## src/rtl/cpu_pkg.sv

```systemverilog
// ----------------------------------------------------------------------------
// cpu_pkg
// Shared definitions for the multi-cycle 8-puzzle CPU core:
//   - 4-bit opcode constants OP_NOP..OP_HALT
//   - 3-bit sequencer state encoding (FETCH..HALT)
//   - instruction field bit positions and small field-extraction helpers
// ----------------------------------------------------------------------------
package cpu_pkg;

   localparam logic [3:0] OP_NOP  = 4'd0;
   localparam logic [3:0] OP_ADD  = 4'd1;
   localparam logic [3:0] OP_SUB  = 4'd2;
   localparam logic [3:0] OP_AND  = 4'd3;
   localparam logic [3:0] OP_OR   = 4'd4;
   localparam logic [3:0] OP_XOR  = 4'd5;
   localparam logic [3:0] OP_SHL  = 4'd6;
   localparam logic [3:0] OP_SHR  = 4'd7;
   localparam logic [3:0] OP_LDI  = 4'd8;
   localparam logic [3:0] OP_LD   = 4'd9;
   localparam logic [3:0] OP_ST   = 4'd10;
   localparam logic [3:0] OP_JMP  = 4'd11;
   localparam logic [3:0] OP_JZ   = 4'd12;
   localparam logic [3:0] OP_JNZ  = 4'd13;
   localparam logic [3:0] OP_RSV  = 4'd14;
   localparam logic [3:0] OP_HALT = 4'd15;

   typedef enum logic [2:0] {
      ST_FETCH  = 3'd0,
      ST_DECODE = 3'd1,
      ST_EXEC   = 3'd2,
      ST_MEM    = 3'd3,
      ST_WB     = 3'd4,
      ST_HALT   = 3'd5
   } state_e;

   localparam int OP_MSB   = 15;
   localparam int OP_LSB   = 12;
   localparam int DST_MSB  = 11;
   localparam int DST_LSB  = 8;
   localparam int SRC0_MSB = 7;
   localparam int SRC0_LSB = 4;
   localparam int SRC1_MSB = 3;
   localparam int SRC1_LSB = 0;
   localparam int IMM_MSB  = 7;
   localparam int IMM_LSB  = 0;

   function automatic logic [3:0] f_opcode(input logic [15:0] ir);
      return ir[OP_MSB:OP_LSB];
   endfunction

   // Opcodes 1..7 are the ALU group: they write dst and update zf.
   function automatic logic f_is_alu(input logic [3:0] op);
      return (op >= OP_ADD) && (op <= OP_SHR);
   endfunction

endpackage

```

## src/rtl/cpu_regfile.sv

```systemverilog
// ----------------------------------------------------------------------------
// cpu_regfile
// 16 x DATA_W register file, no hardwired zero register.
// Ports:
//   clk, rst_n          clock / async active-low reset (all registers -> 0)
//   raddr0_i/rdata0_o   asynchronous read port 0
//   raddr1_i/rdata1_o   asynchronous read port 1
//   we_i/waddr_i/wdata_i synchronous write port
// ----------------------------------------------------------------------------
module cpu_regfile #(
   parameter int DATA_W = 40
) (
   input  logic              clk,
   input  logic              rst_n,
   input  logic [3:0]        raddr0_i,
   output logic [DATA_W-1:0] rdata0_o,
   input  logic [3:0]        raddr1_i,
   output logic [DATA_W-1:0] rdata1_o,
   input  logic              we_i,
   input  logic [3:0]        waddr_i,
   input  logic [DATA_W-1:0] wdata_i
);

   logic [DATA_W-1:0] regs_q [16];

   // Register storage with single synchronous write port.
   always_ff @(posedge clk or negedge rst_n) begin
      if (!rst_n) begin
         for (int i = 0; i < 16; i++) begin
            regs_q[i] <= '0;
         end
      end else if (we_i) begin
         regs_q[waddr_i] <= wdata_i;
      end
   end

   assign rdata0_o = regs_q[raddr0_i];
   assign rdata1_o = regs_q[raddr1_i];

endmodule

```

## src/rtl/cpu_core_mc.sv

```systemverilog
// ----------------------------------------------------------------------------
// cpu_core_mc
// Multi-cycle CPU core: FETCH -> DECODE -> EXEC -> [MEM] -> [WB] sequencer,
// 16-entry register file, inline ALU, zero flag and an absorbing HALT state.
// Instruction and data memories are reached through req/ack ports, so both
// may insert wait states.
// Ports:
//   clk, rst_n                      clock / async active-low reset
//   imem_req/imem_addr              fetch request, address = pc
//   imem_ack/imem_data              fetch completion and instruction word
//   dmem_req/dmem_we/dmem_addr/dmem_wdata  data access request (we=1 store)
//   dmem_ack/dmem_rdata             access completion and load data
//   halted, pc_dbg                  status: in HALT, current pc
// Optional (macro CPU_PERF_CNT_EN):
//   cycle_cnt   non-HALT cycle counter, 32-bit wrapping
//   instret_cnt retired-instruction counter, 32-bit wrapping
// ----------------------------------------------------------------------------
module cpu_core_mc
   import cpu_pkg::*;
#(
   parameter int DATA_W  = 40,
   parameter int PC_W    = 6,
   parameter int DADDR_W = 8
) (
   input  logic               clk,
   input  logic               rst_n,
   output logic               imem_req,
   output logic [PC_W-1:0]    imem_addr,
   input  logic               imem_ack,
   input  logic [15:0]        imem_data,
   output logic               dmem_req,
   output logic               dmem_we,
   output logic [DADDR_W-1:0] dmem_addr,
   output logic [DATA_W-1:0]  dmem_wdata,
   input  logic               dmem_ack,
   input  logic [DATA_W-1:0]  dmem_rdata,
   output logic               halted,
   output logic [PC_W-1:0]    pc_dbg
`ifdef CPU_PERF_CNT_EN
   ,
   output logic [31:0]        cycle_cnt,
   output logic [31:0]        instret_cnt
`endif
);

   state_e            state_q, state_d;
   logic [PC_W-1:0]   pc_q, pc_d;
   logic [15:0]       ir_q, ir_d;
   logic              zf_q, zf_d;
   logic [DATA_W-1:0] a_q, a_d, b_q, b_d, res_q, res_d;
   logic              imem_req_q, dmem_req_q, dmem_we_q, halted_q;

   logic [3:0]        opc_s;
   logic [DATA_W-1:0] rd0_s, rd1_s, alu_s;
   logic [PC_W-1:0]   target_s;
   logic              rf_we_s;

   assign opc_s    = f_opcode(ir_q);
   assign target_s = ir_q[PC_W-1:0];

   cpu_regfile #(.DATA_W(DATA_W)) u_rf (
      .clk      (clk),
      .rst_n    (rst_n),
      .raddr0_i (ir_q[SRC0_MSB:SRC0_LSB]),
      .rdata0_o (rd0_s),
      .raddr1_i (ir_q[SRC1_MSB:SRC1_LSB]),
      .rdata1_o (rd1_s),
      .we_i     (rf_we_s),
      .waddr_i  (ir_q[DST_MSB:DST_LSB]),
      .wdata_i  (res_q)
   );

   // ALU on the latched operands.
   always_comb begin
      alu_s = '0;
      case (opc_s)
         OP_ADD:  alu_s = a_q + b_q;
         OP_SUB:  alu_s = a_q - b_q;
         OP_AND:  alu_s = a_q & b_q;
         OP_OR:   alu_s = a_q | b_q;
         OP_XOR:  alu_s = a_q ^ b_q;
         OP_SHL:  alu_s = {a_q[DATA_W-2:0], 1'b0};
         OP_SHR:  alu_s = {1'b0, a_q[DATA_W-1:1]};
         default: alu_s = '0;
      endcase
   end

   // Sequencer next-state and datapath register updates.
   always_comb begin
      state_d = state_q;
      pc_d    = pc_q;
      ir_d    = ir_q;
      zf_d    = zf_q;
      a_d     = a_q;
      b_d     = b_q;
      res_d   = res_q;
      rf_we_s = 1'b0;
      case (state_q)
         ST_FETCH: begin
            // An ack is only honoured while our request is actually up.
            if (imem_req_q && imem_ack) begin
               ir_d    = imem_data;
               pc_d    = pc_q + PC_W'(1);
               state_d = ST_DECODE;
            end else begin
               state_d = ST_FETCH;
            end
         end
         ST_DECODE: begin
            a_d     = rd0_s;
            b_d     = rd1_s;
            state_d = ST_EXEC;
         end
         ST_EXEC: begin
            if (f_is_alu(opc_s)) begin
               res_d   = alu_s;
               zf_d    = (alu_s == '0);
               state_d = ST_WB;
            end else begin
               case (opc_s)
                  OP_LDI: begin
                     res_d   = DATA_W'(ir_q[IMM_MSB:IMM_LSB]);
                     state_d = ST_WB;
                  end
                  OP_LD, OP_ST: state_d = ST_MEM;
                  OP_JMP: begin
                     pc_d    = target_s;
                     state_d = ST_FETCH;
                  end
                  OP_JZ: begin
                     if (zf_q) pc_d = target_s;
                     else      pc_d = pc_q;
                     state_d = ST_FETCH;
                  end
                  OP_JNZ: begin
                     if (!zf_q) pc_d = target_s;
                     else       pc_d = pc_q;
                     state_d = ST_FETCH;
                  end
                  OP_HALT: state_d = ST_HALT;
                  default: state_d = ST_FETCH;
               endcase
            end
         end
         ST_MEM: begin
            if (dmem_req_q && dmem_ack) begin
               if (opc_s == OP_LD) begin
                  res_d   = dmem_rdata;
                  state_d = ST_WB;
               end else begin
                  state_d = ST_FETCH;
               end
            end else begin
               state_d = ST_MEM;
            end
         end
         ST_WB: begin
            rf_we_s = 1'b1;
            state_d = ST_FETCH;
         end
         ST_HALT: state_d = ST_HALT;
         default: state_d = ST_FETCH;
      endcase
   end

   // State, datapath registers and request outputs; requests are derived
   // from the next state so they are up in the first cycle of FETCH/MEM
   // and drop the cycle after the ack.
   always_ff @(posedge clk or negedge rst_n) begin
      if (!rst_n) begin
         state_q    <= ST_FETCH;
         pc_q       <= '0;
         ir_q       <= 16'h0000;
         zf_q       <= 1'b0;
         a_q        <= '0;
         b_q        <= '0;
         res_q      <= '0;
         imem_req_q <= 1'b0;
         dmem_req_q <= 1'b0;
         dmem_we_q  <= 1'b0;
         halted_q   <= 1'b0;
      end else begin
         state_q    <= state_d;
         pc_q       <= pc_d;
         ir_q       <= ir_d;
         zf_q       <= zf_d;
         a_q        <= a_d;
         b_q        <= b_d;
         res_q      <= res_d;
         imem_req_q <= (state_d == ST_FETCH);
         dmem_req_q <= (state_d == ST_MEM);
         dmem_we_q  <= (state_d == ST_MEM) && (opc_s == OP_ST);
         halted_q   <= (state_d == ST_HALT);
      end
   end

   assign imem_req   = imem_req_q;
   assign imem_addr  = pc_q;
   assign dmem_req   = dmem_req_q;
   assign dmem_we    = dmem_we_q;
   // Operand registers stay constant throughout MEM, keeping addr/wdata stable.
   assign dmem_addr  = b_q[DADDR_W-1:0];
   assign dmem_wdata = a_q;
   assign halted     = halted_q;
   assign pc_dbg     = pc_q;

`ifdef CPU_PERF_CNT_EN
   logic [31:0] cycle_cnt_q, instret_cnt_q;

   // Performance counters: non-HALT cycles and instructions retired on the
   // return to FETCH (entering HALT is not a retirement).
   always_ff @(posedge clk or negedge rst_n) begin
      if (!rst_n) begin
         cycle_cnt_q   <= 32'd0;
         instret_cnt_q <= 32'd0;
      end else begin
         if (state_q != ST_HALT) cycle_cnt_q <= cycle_cnt_q + 32'd1;
         else                    cycle_cnt_q <= cycle_cnt_q;
         if ((state_d == ST_FETCH) &&
             ((state_q == ST_EXEC) || (state_q == ST_MEM) || (state_q == ST_WB)))
            instret_cnt_q <= instret_cnt_q + 32'd1;
         else
            instret_cnt_q <= instret_cnt_q;
      end
   end

   assign cycle_cnt   = cycle_cnt_q;
   assign instret_cnt = instret_cnt_q;
`endif

endmodule
```

## config.mk

```make
export PLATFORM = ihp-sg13g2
export DESIGN_NAME = cpu_core_mc
export DESIGN_NICKNAME = d
export VERILOG_FILES = /design/src/rtl/cpu_pkg.sv /design/src/rtl/cpu_regfile.sv /design/src/rtl/cpu_core_mc.sv
export SDC_FILE = /design/constraint.sdc
export NUM_CORES = 2
export LEC_CHECK = 0
export ABC_CLOCK_PERIOD_IN_PS = 4200
export BUFFER_PORTS_ARGS = -buffer_cell sg13g2_buf_2
export CAP_MARGIN = 5
export CORE_MARGIN = 20
export CORE_UTILIZATION = 55
export CTS_CLUSTER_SIZE = 7
export DETAILED_ROUTE_END_ITERATION = 16
export PLACE_DENSITY = 0.74
export SYNTH_ARGS = -nofsm -noshare
export SYNTH_HDL_FRONTEND = slang
export SYNTH_HIERARCHICAL = 1
export SYNTH_SLANG_ARGS = --single-unit
```

## constraint.sdc

```tcl
create_clock -name clk -period 4.2 [get_ports clk]
set_input_delay 0.21 -clock clk [delete_from_list [all_inputs] [get_ports clk]]
set_output_delay 0.21 -clock clk [all_outputs]
set_load 0.03 [all_outputs]
```

# Yosys cells after proc, flatten, opt, wreduce, memory -nomap -nowiden
# Index checks and enable logic that the tools add are counted.
dict set report totals {
  elab_cells 114
  regBits 790
}
dict set report op_classes {
  mux 28
  reduce_logical 15
  n_lt_le_gt_ge 6
  addsub 3
  bitwise_logic 6
  eq_ne 29
}
# cell n
set op_table {}
lappend op_table {{640-bit bitwise mux} 1}
lappend op_table {{40-bit 2-to-1 mux} 9}
lappend op_table {{40-bit binary-select mux with 4-bit select} 2}
lappend op_table {{40-bit case mux with 7 select lines} 1}
lappend op_table {{40-bit demux with 4-bit select} 1}
lappend op_table {{40-bit case mux with 2 select lines} 1}
lappend op_table {{40-bit adder} 1}
lappend op_table {{40-bit bitwise AND} 1}
lappend op_table {{40-bit zero test} 1}
lappend op_table {{40-bit OR} 1}
lappend op_table {{40-bit subtractor} 1}
lappend op_table {{40-bit XOR} 1}
lappend op_table {{4-bit equality test, second input constant} 7}
lappend op_table {{6-bit 2-to-1 mux} 4}
lappend op_table {{6-bit case mux with 3 select lines} 1}
lappend op_table {{4-bit by 3-bit equality test with 1-bit output, second input constant} 4}
lappend op_table {{5-bit >= comparator, second input constant} 3}
lappend op_table {{4-bit inverter with 5-bit output} 3}
lappend op_table {{3-bit case mux with 5 select lines} 1}
lappend op_table {{6-bit case mux with 2 select lines} 1}
lappend op_table {{3-bit by 2-bit equality test with 1-bit output, second input constant} 3}
lappend op_table {{3-bit equality test, second input constant} 3}
lappend op_table {{3-bit 2-to-1 mux} 3}
lappend op_table {{3-bit case mux with 3 select lines} 1}
lappend op_table {{19 further kinds} 32}

# Longest topological paths before layout
dict set report logic_depth {
  ltp_word 7
  mapped_depth 27
}

# Hierarchy
# Netlist, hierarchy kept.
# mod n_inst cells_each area_each_um2
set by_module_without_submodules {}
lappend by_module_without_submodules {cpu_regfile 1 2154 62783.1}
lappend by_module_without_submodules {cpu_core_mc 1 1937 25244.4}

# Least setup slack after synthesis
# Ideal clock, no wire load.
dict set report synth_timing {
  path_type {flip-flop to flip-flop}
  startpoint {reg ir_q[15]}
  endpoint {reg zf_q}
  slack_ns 1.080
  path_stages_with_launch 27
  arrival_time_ns 2.993
  n_path_buf 9
  period_less_slack_ns 3.120
  setup_ns 0.127
  path_cell_list {dfrbpq_1 > buf_4 > or2_1 > buf_4 > nor2_1 > buf_4 > buf_4 > buf_4 > buf_4 > buf_4 > buf_2 > buf_2 > xnor2_1 > nand2_1 > xnor2_1 > o21ai_1 > nor4_1 > nand2_1 > or4_1 > nor4_1 > and4_1 > nand3_1 > nor4_1 > and4_1 > nand4_1 > or4_1 > o21ai_1}
}
dict set report synth_between {
  elab_chain_len 3
  word_cells_on_any_way 13
  cone_classes {order compare: 2; eq/ne: 7; mux: 1; reduce/logical: 3}
}
# item line
set synth_rtl {}
lappend synth_rtl {{start, declared} cpu_core_mc.sv:48} ;# logic [15:0] ir_q, ir_d;
lappend synth_rtl {{start signal, assigned} cpu_core_mc.sv:185} ;# ir_q <= ir_d;
lappend synth_rtl {{4-bit by 3-bit equality test with 1-bit output (tied with other cells)} cpu_core_mc.sv:76} ;# case (opc_s)
lappend synth_rtl {{40-bit case mux with 7 select lines / 1-bit logical AND (equally long branches)} {cpu_core_mc.sv:76, cpu_pkg.sv:53}}
lappend synth_rtl {{40-bit zero test / 2-bit AND reduction (equally long branches)} n/a}
lappend synth_rtl {{end signal, assigned} cpu_core_mc.sv:186} ;# zf_q <= zf_d;
lappend synth_rtl {{end, declared} cpu_core_mc.sv:49} ;# logic zf_q, zf_d;
# Several ways; a longest one is shown, not always the timed one.
# A chain may end at the register's enable or synchronous reset.

# Worst setup path in the final report
dict set report layout_timing {
  startpoint {reg ir_q[13]}
  endpoint {reg zf_q}
}
# Same word-level chain as after synthesis.

==> out/metrics.yaml <==
hp-class: "in2reg"
setup_tns_ps: 0
grt_max_degree: 17
drv_fanout: 1
ys.flop_type: "dfrbpq_1"
grt_pass1_vias: 36215
yosys_warnings: 4
hpwl_um: 150000
layout_commonest_cell: "dfrbpq_1"
clock_latency_ps: 410
synth.area.top_cells: "dfrbpq_1 (44%), mux2_1 (15%), mux4_1 (14%), a22oi_1 (2.9%), buf_1 (2.7%)"
fp.dieH_um: 440
hold_ws_ps: 74.3
utilization_pct: 59.9
row_count: 105
synth.net_count: 4151
nets: 4568
worst_pin_slew_ps: 738
yosysTopAreaCell: "dfrbpq_1"
gp_congestion: 0.537
cts_inserted_buffers: 162
overflow: 0
core_mm2: 0.159
final-hold-violation-count: 0
ant_nets: 0
cts_resized: 0
period_share_pct: 95.5
finalSetupViolations: 0
cts_buffer_depth: 4
route.vias.total: 36521
cts_tree: "built"
drtPass1Iterations: 5
cts-root-buf: "buf_16"
drive_above_1_share_pct: 8.40
wirelength_um: 203000
worstSetupPathType: "reg2reg"
ys_types: 38
violations: "fanout limit"
ctsHtreeMaxLevel: 5
fmax_ghz: 0.249
placed_cell_area_mm2: 0.0867
diodes: 0
clkTransAtPathRegs_ps: 30
stdcell_area_mm2: 0.0951
avgSynthCellArea_um2: 21.5
fin_crit_ps: 4010
final_cell_mix: "dfrbpq_1 (790), mux2_1 (721), buf_1 (651), mux4_1 (320), a22oi_1 (239)"
nWellTaps: 0
multi_input_area_mm2: 0.0416
cp-end-kind: "flip-flop"
rsz0062_at_grt: "no"
antenna_found_initial: 0
syn-cell-area_mm2: 0.0880
die_x_um: 440
crit_arrival_ps: 4300
clock_skew_ps: 22.4
wl_metal3_um: 92400
area_growth_pct: 8.06
cp-start-kind: "flip-flop"
ys_seq_area_share_pct: 44.0
via_per_inst: 8.08
ys_seq_elements: 790
wire_per_inst_um: 44.9
synth_top_area_share_pct: 44.0
drc: 0
nFillCells: 7318
netlist_instances: 4091
grt_usage_pct: 13.2
outcome: "finished with violations"
regArea_mm2: 0.0387
boundaryPins: 124
required_ps: 4490
slew_violations: 0
cap_violations: 0
cp_max_fo: 8
cts_sinks: 790
route.metal4.wl_um: 13900
grt_first_pass_wirelength_um: 296000
wl_metal2_um: 96500
portBuffers: 123
die_area_mm2: 0.194
maxSlewHeadroom_pct: 70.5
initialDrtViolationCount: 3125
initial_utilization_pct: 55.5
==> final timing paths <==
path / end / slack (ps) / cells after the start / startpoint
worst max-delay path: zf_q / 190 / 20 / ir_q[13]
worst min-delay path: res_q[4] / 70 / 3 / dmem_rdata[4]
worst max register to register: zf_q / 190 / 20 / ir_q[13]
worst min register to register: imem_addr[3] / 320 / 2 / imem_addr[3]
max in group asynchronous: res_q[25] / 2680 / 7 / rst_n
min in group asynchronous: u_rf/regs_q[205] / 90 / 1 / rst_n
==> metal layers <==
metal	global-route usage (%)	vias up	share of wire, %
Metal5	0	-	0.097
Metal4	0.916	31	6.9
Metal3	21.4	1780	46
Metal2	31.3	17794	48
Metal1	-	16916	-
==> worst max-delay path, stage by stage (launching register included) <==
cell and delay, ps:
dfrbpq_1 250, nor2b_1 350, buf_1 250, a221oi_1 170, or3_1 240, a221oi_1 180
a21oi_1 160, nand2b_1 130, a21o_1 240, a221oi_1 260, a221oi_1 250, o21ai_1 250
a21o_1 160, a22oi_1 120, o21ai_1 170, a21o_1 140, o21ai_1 60, xnor2_1 110
o21ai_1 90, or4_1 220, o21ai_1 70
==> metrics by stage <==
stage          cells  worst slack [ps]
3_3_place_gp    4320               358
5_1_grt         4522              15.2
6_report        4522               188
2_1_floorplan   4091              1080
4_1_cts         4519               276
3_5_place_dp    4320               282
==> synth_stat cells (33+ instances only) <==
| library cell | instances |
|---|---|
| nand2_1 | 230 |
| buf_1 | 326 |
| and2_1 | 33 |
| nand3_1 | 86 |
| a221oi_1 | 71 |
| a22oi_1 | 239 |
| nor3_1 | 53 |
| nand2b_1 | 40 |
| mux4_1 | 320 |
| mux2_1 | 721 |
| a21oi_1 | 152 |
| nor2_1 | 154 |
| buf_2 | 76 |
| buf_4 | 34 |
| inv_1 | 69 |
| buf_16 | 34 |
| buf_8 | 96 |
| o21ai_1 | 218 |
| nor2b_1 | 33 |
| dfrbpq_1 | 790 |
| xnor2_1 | 83 |
==> sequential cells by signal (all words and copies together), names as in the netlist <==
name,flops
imem_req,1
res_q,40
halted,1
imem_addr,6
dmem_req,1
ir_q,16
zf_q,1
dmem_wdata,40
u_rf/regs_q,640
dmem_we,1
state_q,3
b_q,40
==> area by class of cell <==
type,instances,share of cell area [%]
inverter,69,0.395
clock inverter,1,0.00572
timing repair buffer,819,6.75
clock buffer,177,8.44
sequential,790,40.7
multi-input combinational,2666,43.7
==> kinds of logic after synthesis <==
family,Yosys count,share of synthesized area (%)
AO/OA/AOI/OAI,710,8.36
XOR/XNOR,109,1.80
buffers and inverters,635,8.78
flip-flops,790,44.0
multiplexers,1067,29.3
AND/OR/NAND/NOR,780,7.79
==> repair_timing <==
item,CTS,global route
hold buffers,21,1
setup buffers,0,2
setup endpoints to repair,0,2
endpoints found under the hold margin,21,1
Power is not shown: default switching activity piles up to over one toggle a cycle in this logic, so the estimate is an artifact.
